===== src/rtl/servio_loader.sv =====
`default_nettype none
// ============================================================================
// Module   : servio_loader
// Brief    : Parses framed program images from the host byte link into the
//            program ROM. Holds the cores stopped until a frame checks good.
// Revision : 1.0 - initial release
// ============================================================================
module servio_loader #(
    parameter int DATA_DEPTH = 1024
) (
    input  logic                          clk,
    input  logic                          reset,
    input  logic [7:0]                    asi_in_data,
    input  logic                          asi_in_valid,
    output logic                          asi_in_ready,
    output logic [$clog2(DATA_DEPTH)-1:0] avm_m0_address,
    output logic                          avm_m0_write,
    output logic [7:0]                    avm_m0_writedata,
    output logic                          o_stop,
    output logic                          o_done,
    output logic                          o_error
);

    localparam int              AW          = $clog2(DATA_DEPTH);
    localparam logic [AW-1:0]   c_last_addr = AW'(DATA_DEPTH - 1);
    localparam logic [7:0]      c_sync      = 8'h55;

    localparam logic [2:0] c_idle   = 3'd0;
    localparam logic [2:0] c_addr_h = 3'd1;
    localparam logic [2:0] c_addr_l = 3'd2;
    localparam logic [2:0] c_len_h  = 3'd3;
    localparam logic [2:0] c_len_l  = 3'd4;
    localparam logic [2:0] c_data   = 3'd5;
    localparam logic [2:0] c_csum   = 3'd6;
    localparam logic [2:0] c_fin    = 3'd7;

    logic [2:0]    r_state;
    logic [2:0]    w_state_next;
    logic          w_xfer;
    logic [7:0]    r_addr_h;
    logic [15:0]   r_len;
    logic [15:0]   r_count;
    logic [15:0]   w_len_full;
    logic [15:0]   w_count_inc;
    logic [AW-1:0] w_start_addr;
    logic [AW-1:0] r_ptr;
    logic [7:0]    r_csum;
    logic [AW-1:0] r_address;
    logic [7:0]    r_wdata;
    logic          r_write;
    logic          r_done;
    logic          r_error;
    logic          r_stop;

    // Ready is combinational so a byte can be taken in the very first cycle after reset.
    assign asi_in_ready = ~reset & (r_state != c_fin);
    assign w_xfer       = asi_in_valid & asi_in_ready;
    assign w_len_full   = {r_len[15:8], asi_in_data};
    assign w_count_inc  = r_count + 16'd1;
    assign w_start_addr = AW'({r_addr_h, asi_in_data});

    assign avm_m0_address   = r_address;
    assign avm_m0_write     = r_write;
    assign avm_m0_writedata = r_wdata;
    assign o_stop           = r_stop;
    assign o_done           = r_done;
    assign o_error          = r_error;

    always_ff @(posedge clk) begin
        if (reset) begin
            r_state <= c_idle;
        end else begin
            r_state <= w_state_next;
        end
    end

    always_comb begin
        w_state_next = r_state;
        case (r_state)
            c_idle:   if (w_xfer && asi_in_data == c_sync) w_state_next = c_addr_h;
            c_addr_h: if (w_xfer) w_state_next = c_addr_l;
            c_addr_l: if (w_xfer) w_state_next = c_len_h;
            c_len_h:  if (w_xfer) w_state_next = c_len_l;
            c_len_l:  if (w_xfer) w_state_next = (w_len_full == 16'd0) ? c_csum : c_data;
            c_data:   if (w_xfer && w_count_inc == r_len) w_state_next = c_csum;
            c_csum:   if (w_xfer) w_state_next = c_fin;
            c_fin:    w_state_next = c_idle;
            default:  w_state_next = c_idle;
        endcase
    end

    always_ff @(posedge clk) begin
        if (reset) begin
            r_addr_h  <= 8'd0;
            r_len     <= 16'd0;
            r_count   <= 16'd0;
            r_ptr     <= '0;
            r_csum    <= 8'd0;
            r_address <= '0;
            r_wdata   <= 8'd0;
            r_write   <= 1'b0;
            r_done    <= 1'b0;
            r_error   <= 1'b0;
            r_stop    <= 1'b1;
        end else begin
            r_write <= 1'b0;
            r_done  <= 1'b0;
            r_error <= 1'b0;
            if (w_xfer) begin
                case (r_state)
                    c_idle: begin
                        if (asi_in_data == c_sync) begin
                            r_stop  <= 1'b1;
                            r_csum  <= 8'd0;
                            r_count <= 16'd0;
                        end
                    end
                    c_addr_h: r_addr_h    <= asi_in_data;
                    c_addr_l: r_ptr       <= w_start_addr;
                    c_len_h:  r_len[15:8] <= asi_in_data;
                    c_len_l:  r_len[7:0]  <= asi_in_data;
                    c_data: begin
                        r_write   <= 1'b1;
                        r_address <= r_ptr;
                        r_wdata   <= asi_in_data;
                        // Explicit wrap keeps non-power-of-two depths inside the ROM.
                        r_ptr     <= (r_ptr == c_last_addr) ? '0 : r_ptr + AW'(1);
                        r_csum    <= r_csum ^ asi_in_data;
                        r_count   <= w_count_inc;
                    end
                    c_csum: begin
                        if (asi_in_data == r_csum) begin
                            r_done <= 1'b1;
                            r_stop <= 1'b0;
                        end else begin
                            r_error <= 1'b1;
                        end
                    end
                    default: ;
                endcase
            end
        end
    end

endmodule
`default_nettype wire


===== config.mk =====
export PLATFORM = ihp-sg13g2
export DESIGN_NAME = servio_loader
export DESIGN_NICKNAME = d
export VERILOG_FILES = /design/src/rtl/servio_loader.sv
export SDC_FILE = /design/constraint.sdc
export NUM_CORES = 1
export LEC_CHECK = 0
export ABC_AREA = 1
export BUFFER_PORTS_ARGS = -buffer_cell sg13g2_buf_2
export CORE_ASPECT_RATIO = 1.25
export CORE_MARGIN = 20
export CORE_UTILIZATION = 59
export DETAILED_ROUTE_END_ITERATION = 8
export PLACE_DENSITY = 0.81
export SLEW_MARGIN = 20
export SYNTH_ARGS = -nofsm -noshare
export SYNTH_HDL_FRONTEND = slang
export SYNTH_SLANG_ARGS = --single-unit

===== constraint.sdc =====
create_clock -name clk -period 2.8 [get_ports clk]
set_clock_uncertainty 0.2 [all_clocks]
set_input_delay 0.42 -clock clk [delete_from_list [all_inputs] [get_ports clk]]
set_output_delay 0.42 -clock clk [all_outputs]
set_load 0.005 [all_outputs]

# After elaboration in Yosys (flattened, before gate mapping)
# Index checks and enable logic that the tools add are counted.
[totals]
ff_bits = 77
inputBits = 11
elab_cells = 80
[op_classes]
reduce_logical = 17
muxes = 21
bitwise = 6
addsub = 2
n_eq_ne = 21
[op_table]
columns = ["cell", "n"]
rows = [
  ["$pmux W16 S2", 1],
  ["$pmux W3 S8", 1],
  ["$mux W3", 7],
  ["$pmux W10 S2", 1],
  ["$ne A2 B2 Y1 const B", 9],
  ["$add A16 B1 Y16 const B", 1],
  ["$eq A16 B16 Y1", 1],
  ["$logic_not A16 Y1", 1],
  ["$mux W16", 1],
  ["$pmux W8 S2", 1],
  ["$eq A3 B3 Y1 const B", 4],
  ["$add A10 B1 Y10 const B", 1],
  ["$eq A10 B10 Y1 const B", 1],
  ["$mux W10", 1],
  ["$reduce_and A2 Y1", 5],
  ["$eq A8 B7 Y1 const B", 1],
  ["$eq A8 B8 Y1", 1],
  ["$mux W8", 1],
  ["$xor A8 B8 Y8", 1],
  ["$reduce_and A7 Y1", 1],
  ["$eq A3 B2 Y1 const B", 2],
  ["$reduce_bool A2 Y1", 3],
  ["$mux W1", 5],
  ["$reduce_and A4 Y1", 1],
  ["11 further kinds", 15],
]

# Depth between registers and ports, before layout
# Gate-level depths: netlist of run 1.
[logic_depth]
ltp_word = 6
mapped_depth = 19

# Worst setup path before layout of run 1
# Ideal clock, no wire load.
[synth_timing]
kind = "register -> register"
from = "reg r_count[0]"
to = "reg r_state[1]"
path_stages_with_launch = 18
arrival_time_ns = 1.682
required_ns = 2.481
path_buffers = 2
setup_slack_ns = 0.799
setup_time_ns = 0.119
cell_sequence = "dfrbpq_1 > nand2_2 > nor3_2 > nand4_1 > nor3_2 > nand4_1 > buf_4 > nor2_2 > nand3_1 > buf_4 > nand3_1 > nand2_2 > nor2_2 > nand3_1 > nand2_2 > nand2_2 > nand2_1 > nor2b_2"
[synth_between]
elab_chain_cells = 5
[synth_lines]
columns = ["element", "line_no", "text"]
rows = [
  ["start: declaration", "42", "logic [15:0] r_count;"],
  ["start signal: assignment", "129", "r_count <= w_count_inc;"],
  ["$add A16 B1 Y16", "59", "assign w_count_inc = r_count + 16'd1;"],
  ["$eq A16 B16 Y1", "85", "c_data: if (w_xfer && w_count_inc == r_len) w_state_next = c_csum;"],
  ["$logic_and A1 B1 Y1", "85", ""],
  ["$ne A2 B2 Y1 (no source line)", "--", ""],
  ["$reduce_and A7 Y1 (no source line)", "--", ""],
  ["end signal: assignment", "71", "r_state <= c_idle;"],
  ["end signal: assignment", "73", "r_state <= w_state_next;"],
  ["end: declaration", "37", "logic [2:0] r_state;"],
]
# No other way between the ends.
# A chain may end at the register's enable or synchronous reset.

# Worst setup path after layout of run 1
# Same ends and word-level chain as after synthesis.

==> results of run 1 <==
==> synth_stat cells <==
master | instances | area, um2
nor3_1 | 9 | 81.6
and2_1 | 1 | 9.07
nor3_2 | 3 | 49.0
nand2b_1 | 6 | 54.4
nand3_1 | 19 | 172
buf_2 | 1 | 9.07
xor2_1 | 9 | 131
a21o_1 | 2 | 25.4
a22oi_1 | 10 | 108
nor2_2 | 2 | 21.8
dfrbpq_1 | 77 | 3770
a221oi_1 | 4 | 58.1
nand2_2 | 10 | 109
nor4_1 | 2 | 21.8
a21oi_1 | 62 | 562
nor2b_1 | 4 | 36.3
o21ai_1 | 56 | 508
inv_1 | 61 | 332
nor2b_2 | 2 | 25.4
nor2_1 | 35 | 254
nand4_1 | 7 | 76.2
buf_4 | 2 | 29.0
xnor2_1 | 17 | 247
buf_1 | 26 | 189
nand2_1 | 58 | 421
nand3b_1 | 1 | 12.7
tiehi | 1 | 7.26
==> worst max path at each step <==
stage                            start                 endpoint  slack (ns)  depth (start not counted)
2_1_floorplan  r_count[0]$_SDFFE_PP0P_  r_state[1]$_SDFFE_PP0P_        0.80                         17
3_3_place_gp   r_count[0]$_SDFFE_PP0P_  r_state[1]$_SDFFE_PP0P_        0.48                         15
3_5_place_dp   r_count[0]$_SDFFE_PP0P_  r_state[1]$_SDFFE_PP0P_        0.33                         15
4_1_cts        r_count[0]$_SDFFE_PP0P_  r_state[1]$_SDFFE_PP0P_        0.30                         15
5_1_grt        r_count[0]$_SDFFE_PP0P_  r_state[1]$_SDFFE_PP0P_        0.14                         16
6_report       r_count[0]$_SDFFE_PP0P_  r_state[1]$_SDFFE_PP0P_        0.41                         16
==> per-stage QoR <==
stage	total power (uW)	instance area, um2	util (%)	setup WS [ns]	cells
3_3_place_gp	1550	8170	68.0	0.477	598
3_5_place_dp	1560	8170	68.0	0.327	598
6_report	2260	8600	71.6	0.408	621
2_1_floorplan	1540	7870	-	0.799	563
5_1_grt	2320	8600	71.6	0.139	621
4_1_cts	2270	8580	71.4	0.302	618
==> logic make-up (layout without fill, tap and decap cells) <==
family / count (synthesis) / in the layout / synth area share, %
buffers and inverters: 90 / 148 / 7.63
xor gates and xnor gates: 26 / 26 / 5.15
AOI/OAI and AO/OA: 134 / 134 / 17.2
other: 1 / 77 / 0.0991
and+or+nand+nor: 159 / 159 / 18.4
DFF: 77 / 77 / 51.5
==> routing by layer <==
layer,global-route usage (%),routed length (um)
Metal2,23.8,7490
Metal3,11.0,5010
Metal4,0.313,855
Metal5,0,0
==> sequential cells by signal, summed over array words and instances (netlist names), 2 cells and up <==
name,cells
r_len,16
r_addr_h,2
r_csum,8
r_ptr,10
r_state,3
r_count,16
avm_m0_address,10
avm_m0_writedata,8
==> layout make-up <==
cell class                      count  area, um2  area share (%)
Inverter                           61        332            3.86
Timing Repair Buffer               67        548            6.37
Tie cell                           77        559            6.50
Clock inverter                      3       16.3           0.190
Clock buffer                       17        392            4.56
Multi-Input combinational cell    319       2980            34.7
Sequential cell                    77       3770            43.8
==> power breakdown <==
part / internal, uW / switching, uW / total (uW)
combinational: 13.3 / 43.7 / 57.1
clock: 433 / 283 / 716
sequential: 1490 / 0.149 / 1490
==> critical path: stages (launching register included) <==
cell      delay [ns]
dfrbpq_1        0.24
nand2_2         0.10
nor3_2          0.17
nand4_1         0.24
nor3_2          0.18
nand4_1         0.14
buf_2           0.12
nor2_2          0.07
nand3_1         0.23
nand3_1         0.12
nand2_2         0.07
nor2_2          0.06
nand3_1         0.08
nand2_2         0.06
nand2_2         0.06
nand2_1         0.05
nor2b_2         0.10
==> impl_metrics.csv, run 1 <==
group,metric,value,unit
status,violations,"max-fanout violations",
die,dieArea,23000,um2
global_routing,grt_max_degree,17,
routing,ant_nets,0,
global_routing,grt_pass1_vias,3324,
worst_hold_path,hold-path-endpoint,"r_addr_h[0]$_SDFFE_PP0P_",
routing,drtPass1Iterations,4,
global_routing,grt_usage,8.33,%
routing,viasPerCell,5.68,
setup_path,r2r_cells,16,
final_layout,fill_cells,584,
clock_tree,clock_latency,0.34,ns
flow_run,maxCapViolations,0,
clock_tree,post_cts_resized,0,
final_layout,fin_nets,631,
die,dieWidth,140,um
die,tap_cells,0,
setup_path,critPathRequiredTime,2.82,ns
die,start_util,60.9,%
routing,route.detailed.drc,0,
global_routing,grt_pass1_wl,21.1,mm
setup_path,r2r_end,"r_state[1]$_SDFFE_PP0P_",
setup_path,rrSetupSlack,0.41,ns
final_layout,antennaDiodeCount,0,
logic_synthesis,synth.distinct_cells,27,
routing,wl_per_cell,21.5,um
placement,gp_congestion,0.505,
die,io-pin-count,34,
timing,hold_ws,0.0937,ns
timing,drv_fanout,1,
logic_synthesis,ys_ff_latch,77,
logic_synthesis,syn_area_per_cell,15.0,um2
clock_tree,holdBufCountCts,0,
power,power.density,263,nW/um2
worst_hold_path,hp-class,"flip-flop to flip-flop",
setup_path,crit_path_max_fanout,5,
worst_hold_path,hp-start,"r_addr_h[0]$_SDFFE_PP0P_",
clock_tree,clk_pin_slew,0.03,ns
placement,dp_hpwl,10.3,mm
clock_tree,numCtsBuffers,17,
setup_path,end_kind,"flip-flop",
status,status,"finished with violations",
timing,fin_tns_setup,0,ns
clock_tree,root_buffer,"buf_4",
clock_tree,h-tree-depth,4,
die,core,12000,um2
final_layout,syn2layout_area_growth,17.5,%
setup_path,critical_path_arrival,2.41,ns
routing,routed_wirelength,13.4,mm
routing,drt_iter0_drc,243,
timing,hold_violations,0,
setup_path,cp-start-kind,"flip-flop",
placement,port_buffers,33,
timing,report.final.slew_viol_count,0,
power,power_leakage,0.252,uW
die,rows,32,
setup_path,reg2reg_from,"r_count[0]$_SDFFE_PP0P_",
timing,fmax,418,MHz
power,vdd_drop_max,7980,uV
logic_synthesis,yosysWarningCount,1,
timing,fin_crit_sh,85.4,%
setup_path,crit_type,"flip-flop to flip-flop",
clock_tree,cts.sinks,77,
routing,vias,3528,
global_routing,grt_overflow,0,
final_layout,final_cell_mix,"dfrbpq_1 (77), tiehi (77), inv_1 (64)",
timing,relSlewSlack,84.4,%
global_routing,antenna_found_initial,0,
final_layout,drive_gt1_share,11.0,%
logic_synthesis,netlist_instances,487,
timing,setup_viol,0,
logic_synthesis,seq_area_frac_synth,51.5,%
clock_tree,cts_tree,"done",
worst_hold_path,worstHoldPathCells,2,
logic_synthesis,synth_area,7320,um2
timing,grt_setup_unrepaired,"false",
timing,finalCriticalPeriod,2.39,ns
die,die_y,165,um
clock_tree,post-cts-setup-buffers,0,
timing,tightest_slew,0.392,ns
clock_tree,cts_buffer_depth,2,
Note: power is estimated with default switching activity, not from simulation.
==> run 2: changes to the inputs <==
- MAX_ROUTING_LAYER: default -> Metal4
==> impl_metrics.csv, run 2 (same netlist as run 1, synthesis figures left out) <==
group,metric,value,unit
clock_tree,h-tree-depth,4,
setup_path,cp_num_buf_inv,1,
final_layout,fill_cells,584,
timing,hold_violations,0,
die,dieArea,23000,um2
die,core,12000,um2
routing,routed_wirelength,13.3,mm
global_routing,antenna_found_initial,0,
status,status,"finished with violations",
die,rows,32,
timing,tightest_slew,0.369,ns
global_routing,grt_usage,11.6,%
routing,maxUsedRoutingLayer,"Metal4",
die,io-pin-count,34,
clock_tree,clock_latency,0.33,ns
clock_tree,clk_pin_slew,0.03,ns
final_layout,antennaDiodeCount,0,
power,p_switching,326,uW
routing,wl_per_cell,21.5,um
clock_tree,cts_tree,"done",
placement,dp_hpwl,10.3,mm
worst_hold_path,hp-class,"flip-flop to flip-flop",
die,tap_cells,0,
clock_tree,holdBufCountCts,0,
power,internal_power,1930,uW
power,clkPwrFrac,31.7,%
routing,drt_iter0_drc,234,
routing,drtPass1Iterations,4,
timing,report.final.slew_viol_count,0,
power,vdd_drop_max,7960,uV
setup_path,critical_path_arrival,2.40,ns
setup_path,crit_type,"flip-flop to flip-flop",
power,power_leakage,0.252,uW
global_routing,grt_overflow,0,
global_routing,grt_max_degree,17,
setup_path,end_kind,"flip-flop",
timing,fin_crit_sh,85.4,%
timing,setup_viol,0,
routing,route.detailed.drc,0,
routing,vias,3536,
final_layout,reg_top3,"r_count (16), r_len (16)",
setup_path,worst_path_max_delay_cell,"dfrbpq_1",
clock_tree,root_buffer,"buf_4",
clock_tree,cts_buffer_depth,2,
routing,ant_nets,0,
global_routing,grt_pass1_wl,21.2,mm
power,p_seq_share,65.8,%
flow_run,maxCapViolations,0,
setup_path,critPathRequiredTime,2.81,ns
die,dieWidth,140,um
final_layout,final_cell_mix,"dfrbpq_1 (77), tiehi (77), inv_1 (64)",
power,p_sw_share,14.4,%
timing,fin_tns_setup,0,ns
final_layout,seq_area,3770,um2
placement,placed_cells,598,
final_layout,syn2layout_area_growth,17.5,%
routing,viasPerCell,5.69,
setup_path,critical-path-top-delay-family,"simple AND/OR/NAND/NOR gates",
setup_path,path_common_cell,"nand2_2",
final_layout,drive_gt1_share,11.0,%
clock_tree,cts.sinks,77,
timing,relSlewSlack,85.3,%
die,start_util,60.9,%
setup_path,crit_path_max_fanout,5,
timing,fmax,418,MHz
setup_path,critPathMaxStageDelay,0.24,ns
final_layout,final_cells,621,
die,die_y,165,um
placement,gp_congestion,0.623,
final_layout,multi_input_area,2980,um2
timing,finalCriticalPeriod,2.39,ns
timing,drv_fanout,1,
routing,metal2_length,7.36,mm
final_layout,fin_nets,631,
timing,grt_setup_unrepaired,"false",
placement,port_buffers,33,
routing,dr_wl_metal4,926,um
power,power_frac_comb,2.5,%
power,power.density,262,nW/um2
status,violations,"max-fanout violations",
setup_path,path_cells,"nand2_2, nor3_2, nand4_1, nor3_2, nand4_1, buf_2, nor2_2, nand3_1, nand3_1, nand2_2, nor2_2, nand3_1, nand2_2, nand2_2, nand2_1, nor2b_2",
setup_path,cp-start-kind,"flip-flop",
global_routing,grt_pass1_vias,3340,
routing,routed-wl-metal3,5.04,mm
clock_tree,numCtsBuffers,17,
==> run 2: cell counts in the layout (fill, tap and decap cells not counted) <==
No cell type changed its count.
==> run 2: tightest hold or removal path, delay by kind of cell, from the launching register on <==
kind,cells,cell delay [ns]
compound gates,1,0.05
buf+inv,1,0.03
flops,1,0.18
==> run 2: repair_timing <==
action / in CTS / in global routing
gates resized for setup: 0 / 0
setup buffers: 0 / 3
endpoints found under the setup margin: 0 / 2
==> run 2: worst paths after layout <==
path	depth (start not counted)	slack (ns)	end	start
min reg2reg	2	0.09	r_addr_h[0]$_SDFFE_PP0P_	r_addr_h[0]$_SDFFE_PP0P_
max	16	0.41	r_state[1]$_SDFFE_PP0P_	r_count[0]$_SDFFE_PP0P_
min	2	0.09	r_addr_h[0]$_SDFFE_PP0P_	r_addr_h[0]$_SDFFE_PP0P_
max reg2reg	16	0.41	r_state[1]$_SDFFE_PP0P_	r_count[0]$_SDFFE_PP0P_
==> run 2: cell type report <==
type,instances,share of cell area (%)
Sequential cell,77,43.8
Multi-Input combinational cell,319,34.7
Tie cell,77,6.50
Timing Repair Buffer,67,6.37
Clock buffer,17,4.56
Inverter,61,3.86
Clock inverter,3,0.190
==> run 2: metrics by stage <==
step                      hold WS [ns]  util, %  total power, uW  area, um2  setup WS [ns]
after floorplan                 0.0661        -             1540       7870          0.799
after global placement          0.0774     68.0             1550       8170          0.477
after detailed placement        0.0837     68.0             1560       8170          0.327
after CTS                       0.0937     71.4             2270       8580          0.302
after global routing             0.116     71.6             2320       8600          0.108
final                           0.0948     71.6             2260       8600          0.408
==> run 2: power groups by stage <==
stage / registers [uW] / clock network, uW / logic (uW)
floorplan: 1500 / 0 / 37.6
global route: 1480 / 773 / 64.9
CTS: 1490 / 730 / 54.9
detailed placement: 1500 / 0 / 54.7
finish: 1490 / 715 / 57.2
global placement: 1500 / 0 / 53.9
==> run 2: metal layers <==
| layer | vias up | track usage [%] |
|---|---|---|
| Metal5 | - | - |
| Metal4 | 0 | 0.313 |
| Metal3 | 132 | 11.1 |
| Metal2 | 1553 | 23.5 |
| Metal1 | 1851 | - |
==> run 3: changes to the inputs <==
- ABC_AREA: 1 -> 0
- CORE_UTILIZATION: 59 -> 60
- GPL_TIMING_DRIVEN: default -> 0
==> impl_metrics.csv, run 3 <==
group,metric,value,unit
status,status,"finished with violations",
status,violations,"max-fanout violations",
die,dieWidth,146,um
timing,setup_viol,0,
setup_path,critical_path_arrival,2.25,ns
die,io-pin-count,34,
setup_path,worst_path_max_delay_cell,"buf_1",
timing,finalCriticalPeriod,2.25,ns
die,start_util,62.2,%
logic_synthesis,ys_ff_latch,77,
setup_path,reg2reg_from,"r_state[2]$_SDFFE_PP0P_",
routing,vias,4482,
clock_tree,cts.sinks,77,
routing,dr_wl_metal4,1.20,mm
logic_synthesis,netlist_top_cells_area,"dfrbpq_1 (44%), a21oi_1 (8.4%), nand2_1 (7.4%)",
timing,fin_crit_sh,80.4,%
logic_synthesis,synth_comb_area_leader,"simple AND/OR/NAND/NOR gates",
routing,ant_nets,0,
final_layout,antennaDiodeCount,0,
worst_hold_path,worstHoldPathCells,3,
final_layout,stdcell_area,9900,um2
logic_synthesis,synthMuxAreaShare,1.07,%
logic_synthesis,synthXorXnorAreaFrac,3.94,%
final_layout,syn2layout_area_growth,16.7,%
routing,wl_per_cell,24.3,um
clock_tree,numCtsBuffers,17,
global_routing,grt_overflow,0,
clock_tree,clock_latency,0.34,ns
die,rows,34,
global_routing,grt_max_degree,17,
clock_tree,clk_pin_slew,0.03,ns
logic_synthesis,synth_common_cells,"nand2_1 (86), a21oi_1 (79), dfrbpq_1 (77)",
global_routing,antenna_found_initial,0,
final_layout,final_cell_mix,"nand2_1 (86), a21oi_1 (79), dfrbpq_1 (77), tiehi (77), buf_1 (70)",
timing,fin_tns_setup,0,ns
logic_synthesis,syn_area_per_cell,15.0,um2
setup_path,crit_type,"flip-flop to flip-flop",
placement,dpl_cell_area,9490,um2
placement,gp_congestion,0.620,
setup_path,path_cells,"buf_2, buf_1, nand2_1, nor2_2, nand2_2, inv_2, buf_2, buf_1, buf_2, buf_1, nand3b_1, a21oi_1",
final_layout,drive_gt1_share,10.2,%
final_layout,fill_cells,676,
global_routing,grt_pass1_vias,4262,
clock_tree,cts_buffer_depth,2,
global_routing,grt_usage,13.3,%
worst_hold_path,hp-start,"asi_in_data[0]",
final_layout,fin_nets,729,
setup_path,r2r_end,"r_count[13]$_SDFFE_PP0P_",
die,die_y,173,um
clock_tree,holdBufCountCts,0,
logic_synthesis,synth-main-ff-cell,"dfrbpq_1",
routing,drt_iter0_drc,369,
routing,routed-wl-metal3,6.88,mm
die,core,13600,um2
final_layout,final_common_cell,"nand2_1",
timing,hold_violations,0,
placement,dp_hpwl,13.6,mm
clock_tree,post_cts_resized,0,
setup_path,critPathMaxStageDelay,0.23,ns
logic_synthesis,synth.distinct_cells,35,
setup_path,cp_num_buf_inv,7,
routing,metal2_length,9.43,mm
final_layout,reg_top3,"r_count (16), r_len (16)",
worst_hold_path,hp-class,"primary input to flip-flop",
logic_synthesis,yosysMostFrequentCell,"nand2_1",
routing,route.detailed.drc,0,
timing,relSlewSlack,79.2,%
logic_synthesis,yosysWarningCount,1,
logic_synthesis,synth_top_cell_area_share,44.5,%
timing,grt_setup_unrepaired,"false",
setup_path,rrSetupSlack,0.55,ns
flow_run,maxCapViolations,0,
setup_path,crit_path_max_fanout,8,
setup_path,critical-path-top-delay-family,"buffers and inverters",
clock_tree,post-cts-setup-buffers,0,
routing,routed_wirelength,17.5,mm
power,vdd_drop_max,1700,uV
die,tap_cells,0,
timing,drv_fanout,1,
logic_synthesis,synth_compound_area_share,14.9,%
power,power_leakage,0.278,uW
logic_synthesis,yosysTopAreaCell,"dfrbpq_1",
logic_synthesis,seq_area_frac_synth,44.5,%
logic_synthesis,synth_simple_gate_area_share,26.9,%
logic_synthesis,synth_area,8480,um2
setup_path,end_kind,"flip-flop",
die,dieArea,25300,um2
power,power.density,229,nW/um2
placement,port_buffers,24,
worst_hold_path,hold-path-endpoint,"avm_m0_writedata[0]$_SDFFE_PP0P_",
clock_tree,h-tree-depth,4,
routing,drtPass1Iterations,4,
logic_synthesis,netlist_instances,566,
setup_path,critPathRequiredTime,2.80,ns
clock_tree,cts_tree,"done",
setup_path,r2r_cells,12,
clock_tree,root_buffer,"buf_4",
timing,fmax,444,MHz
timing,report.final.slew_viol_count,0,
timing,tightest_slew,0.522,ns
routing,viasPerCell,6.23,
setup_path,cp-start-kind,"flip-flop",
global_routing,grt_pass1_wl,27.9,mm
## run 3: cell types whose count changed in the layout (fill, tap and decap cells not counted), moves of 8 or more
cell and delta:
nand2_2 -9, nand3_1 -9, nand3b_1 +11, nand4_1 +12, nor4_1 +9, and2_1 +9
or2_1 +8, inv_1 -48, buf_8 +8, buf_1 +37, a21oi_1 +17, nand2_1 +28
o21ai_1 -15
## run 3: per-stage QoR
stage	total power (uW)	std cells	hold WS [ns]	utilization, %	worst slack [ns]
final	2270	719	0.0949	72.6	0.549
after global routing	2330	719	0.0806	72.6	0.466
after CTS	2280	719	0.0787	72.6	0.608
after global placement	1550	666	0.0870	67.9	0.672
after detailed placement	1560	699	0.0891	69.6	0.501
after floorplan	1540	642	0.0827	-	1.00
## run 3: area by class of cell
class                   instances  area (um2)  area share, %
clock buffers                  17         392           3.96
clock inverters                 3        16.3          0.165
inverters                      14        78.0          0.788
flip-flops and latches         77        3770           38.1
multi-input cells             413        3970           40.1
plain buffers                  61         655           6.62
tie cells                      77         559           5.65
repair buffers                 57         457           4.62
## run 3: cells by family after synthesis
| group | count (synthesis) |
|---|---|
| compound gates | 134 |
| buf+inv | 75 |
| flops | 77 |
| mux | 5 |
| simple gates | 251 |
| xor+xnor | 23 |
| other cells | 1 |
## run 3: worst max-delay path by stage
stage,endpoint,start,depth (start not counted),slack (ns)
after floorplan,r_state[1]$_SDFFE_PP0P_,asi_in_data[3],7,1.00
after global placement,r_state[1]$_SDFFE_PP0P_,asi_in_data[3],7,0.67
after detailed placement,r_count[13]$_SDFFE_PP0P_,asi_in_valid,10,0.50
after CTS,r_count[13]$_SDFFE_PP0P_,r_state[2]$_SDFFE_PP0P_,12,0.61
after global routing,r_count[12]$_SDFFE_PP0P_,r_state[2]$_SDFFE_PP0P_,12,0.47
final,r_count[13]$_SDFFE_PP0P_,r_state[2]$_SDFFE_PP0P_,12,0.55
## run 3: routing by layer
| metal | part of all wire (%) | vias to the layer above | global-route usage [%] |
|---|---|---|---|
| Metal2 | 54 | 2040 | 26.6 |
| Metal5 | 0 | - | - |
| Metal3 | 39 | 209 | 13.0 |
| Metal1 | - | 2233 | - |
| Metal4 | 6.9 | 0 | 0.466 |
## run 3: where the power goes
group          total [uW]  internal, uW  switching, uW
registers            1480          1480         0.0166
logic                57.9          12.6           45.2
clock network         729           434            295
## run 3: worst reg2reg max path, stage delays in order, from the launching register on
cell      delay [ns]
dfrbpq_1        0.17
buf_2           0.07
buf_1           0.16
nand2_1         0.12
nor2_2          0.19
nand2_2         0.13
inv_2           0.12
buf_2           0.12
buf_1           0.20
buf_2           0.16
buf_1           0.23
nand3b_1        0.15
a21oi_1         0.11
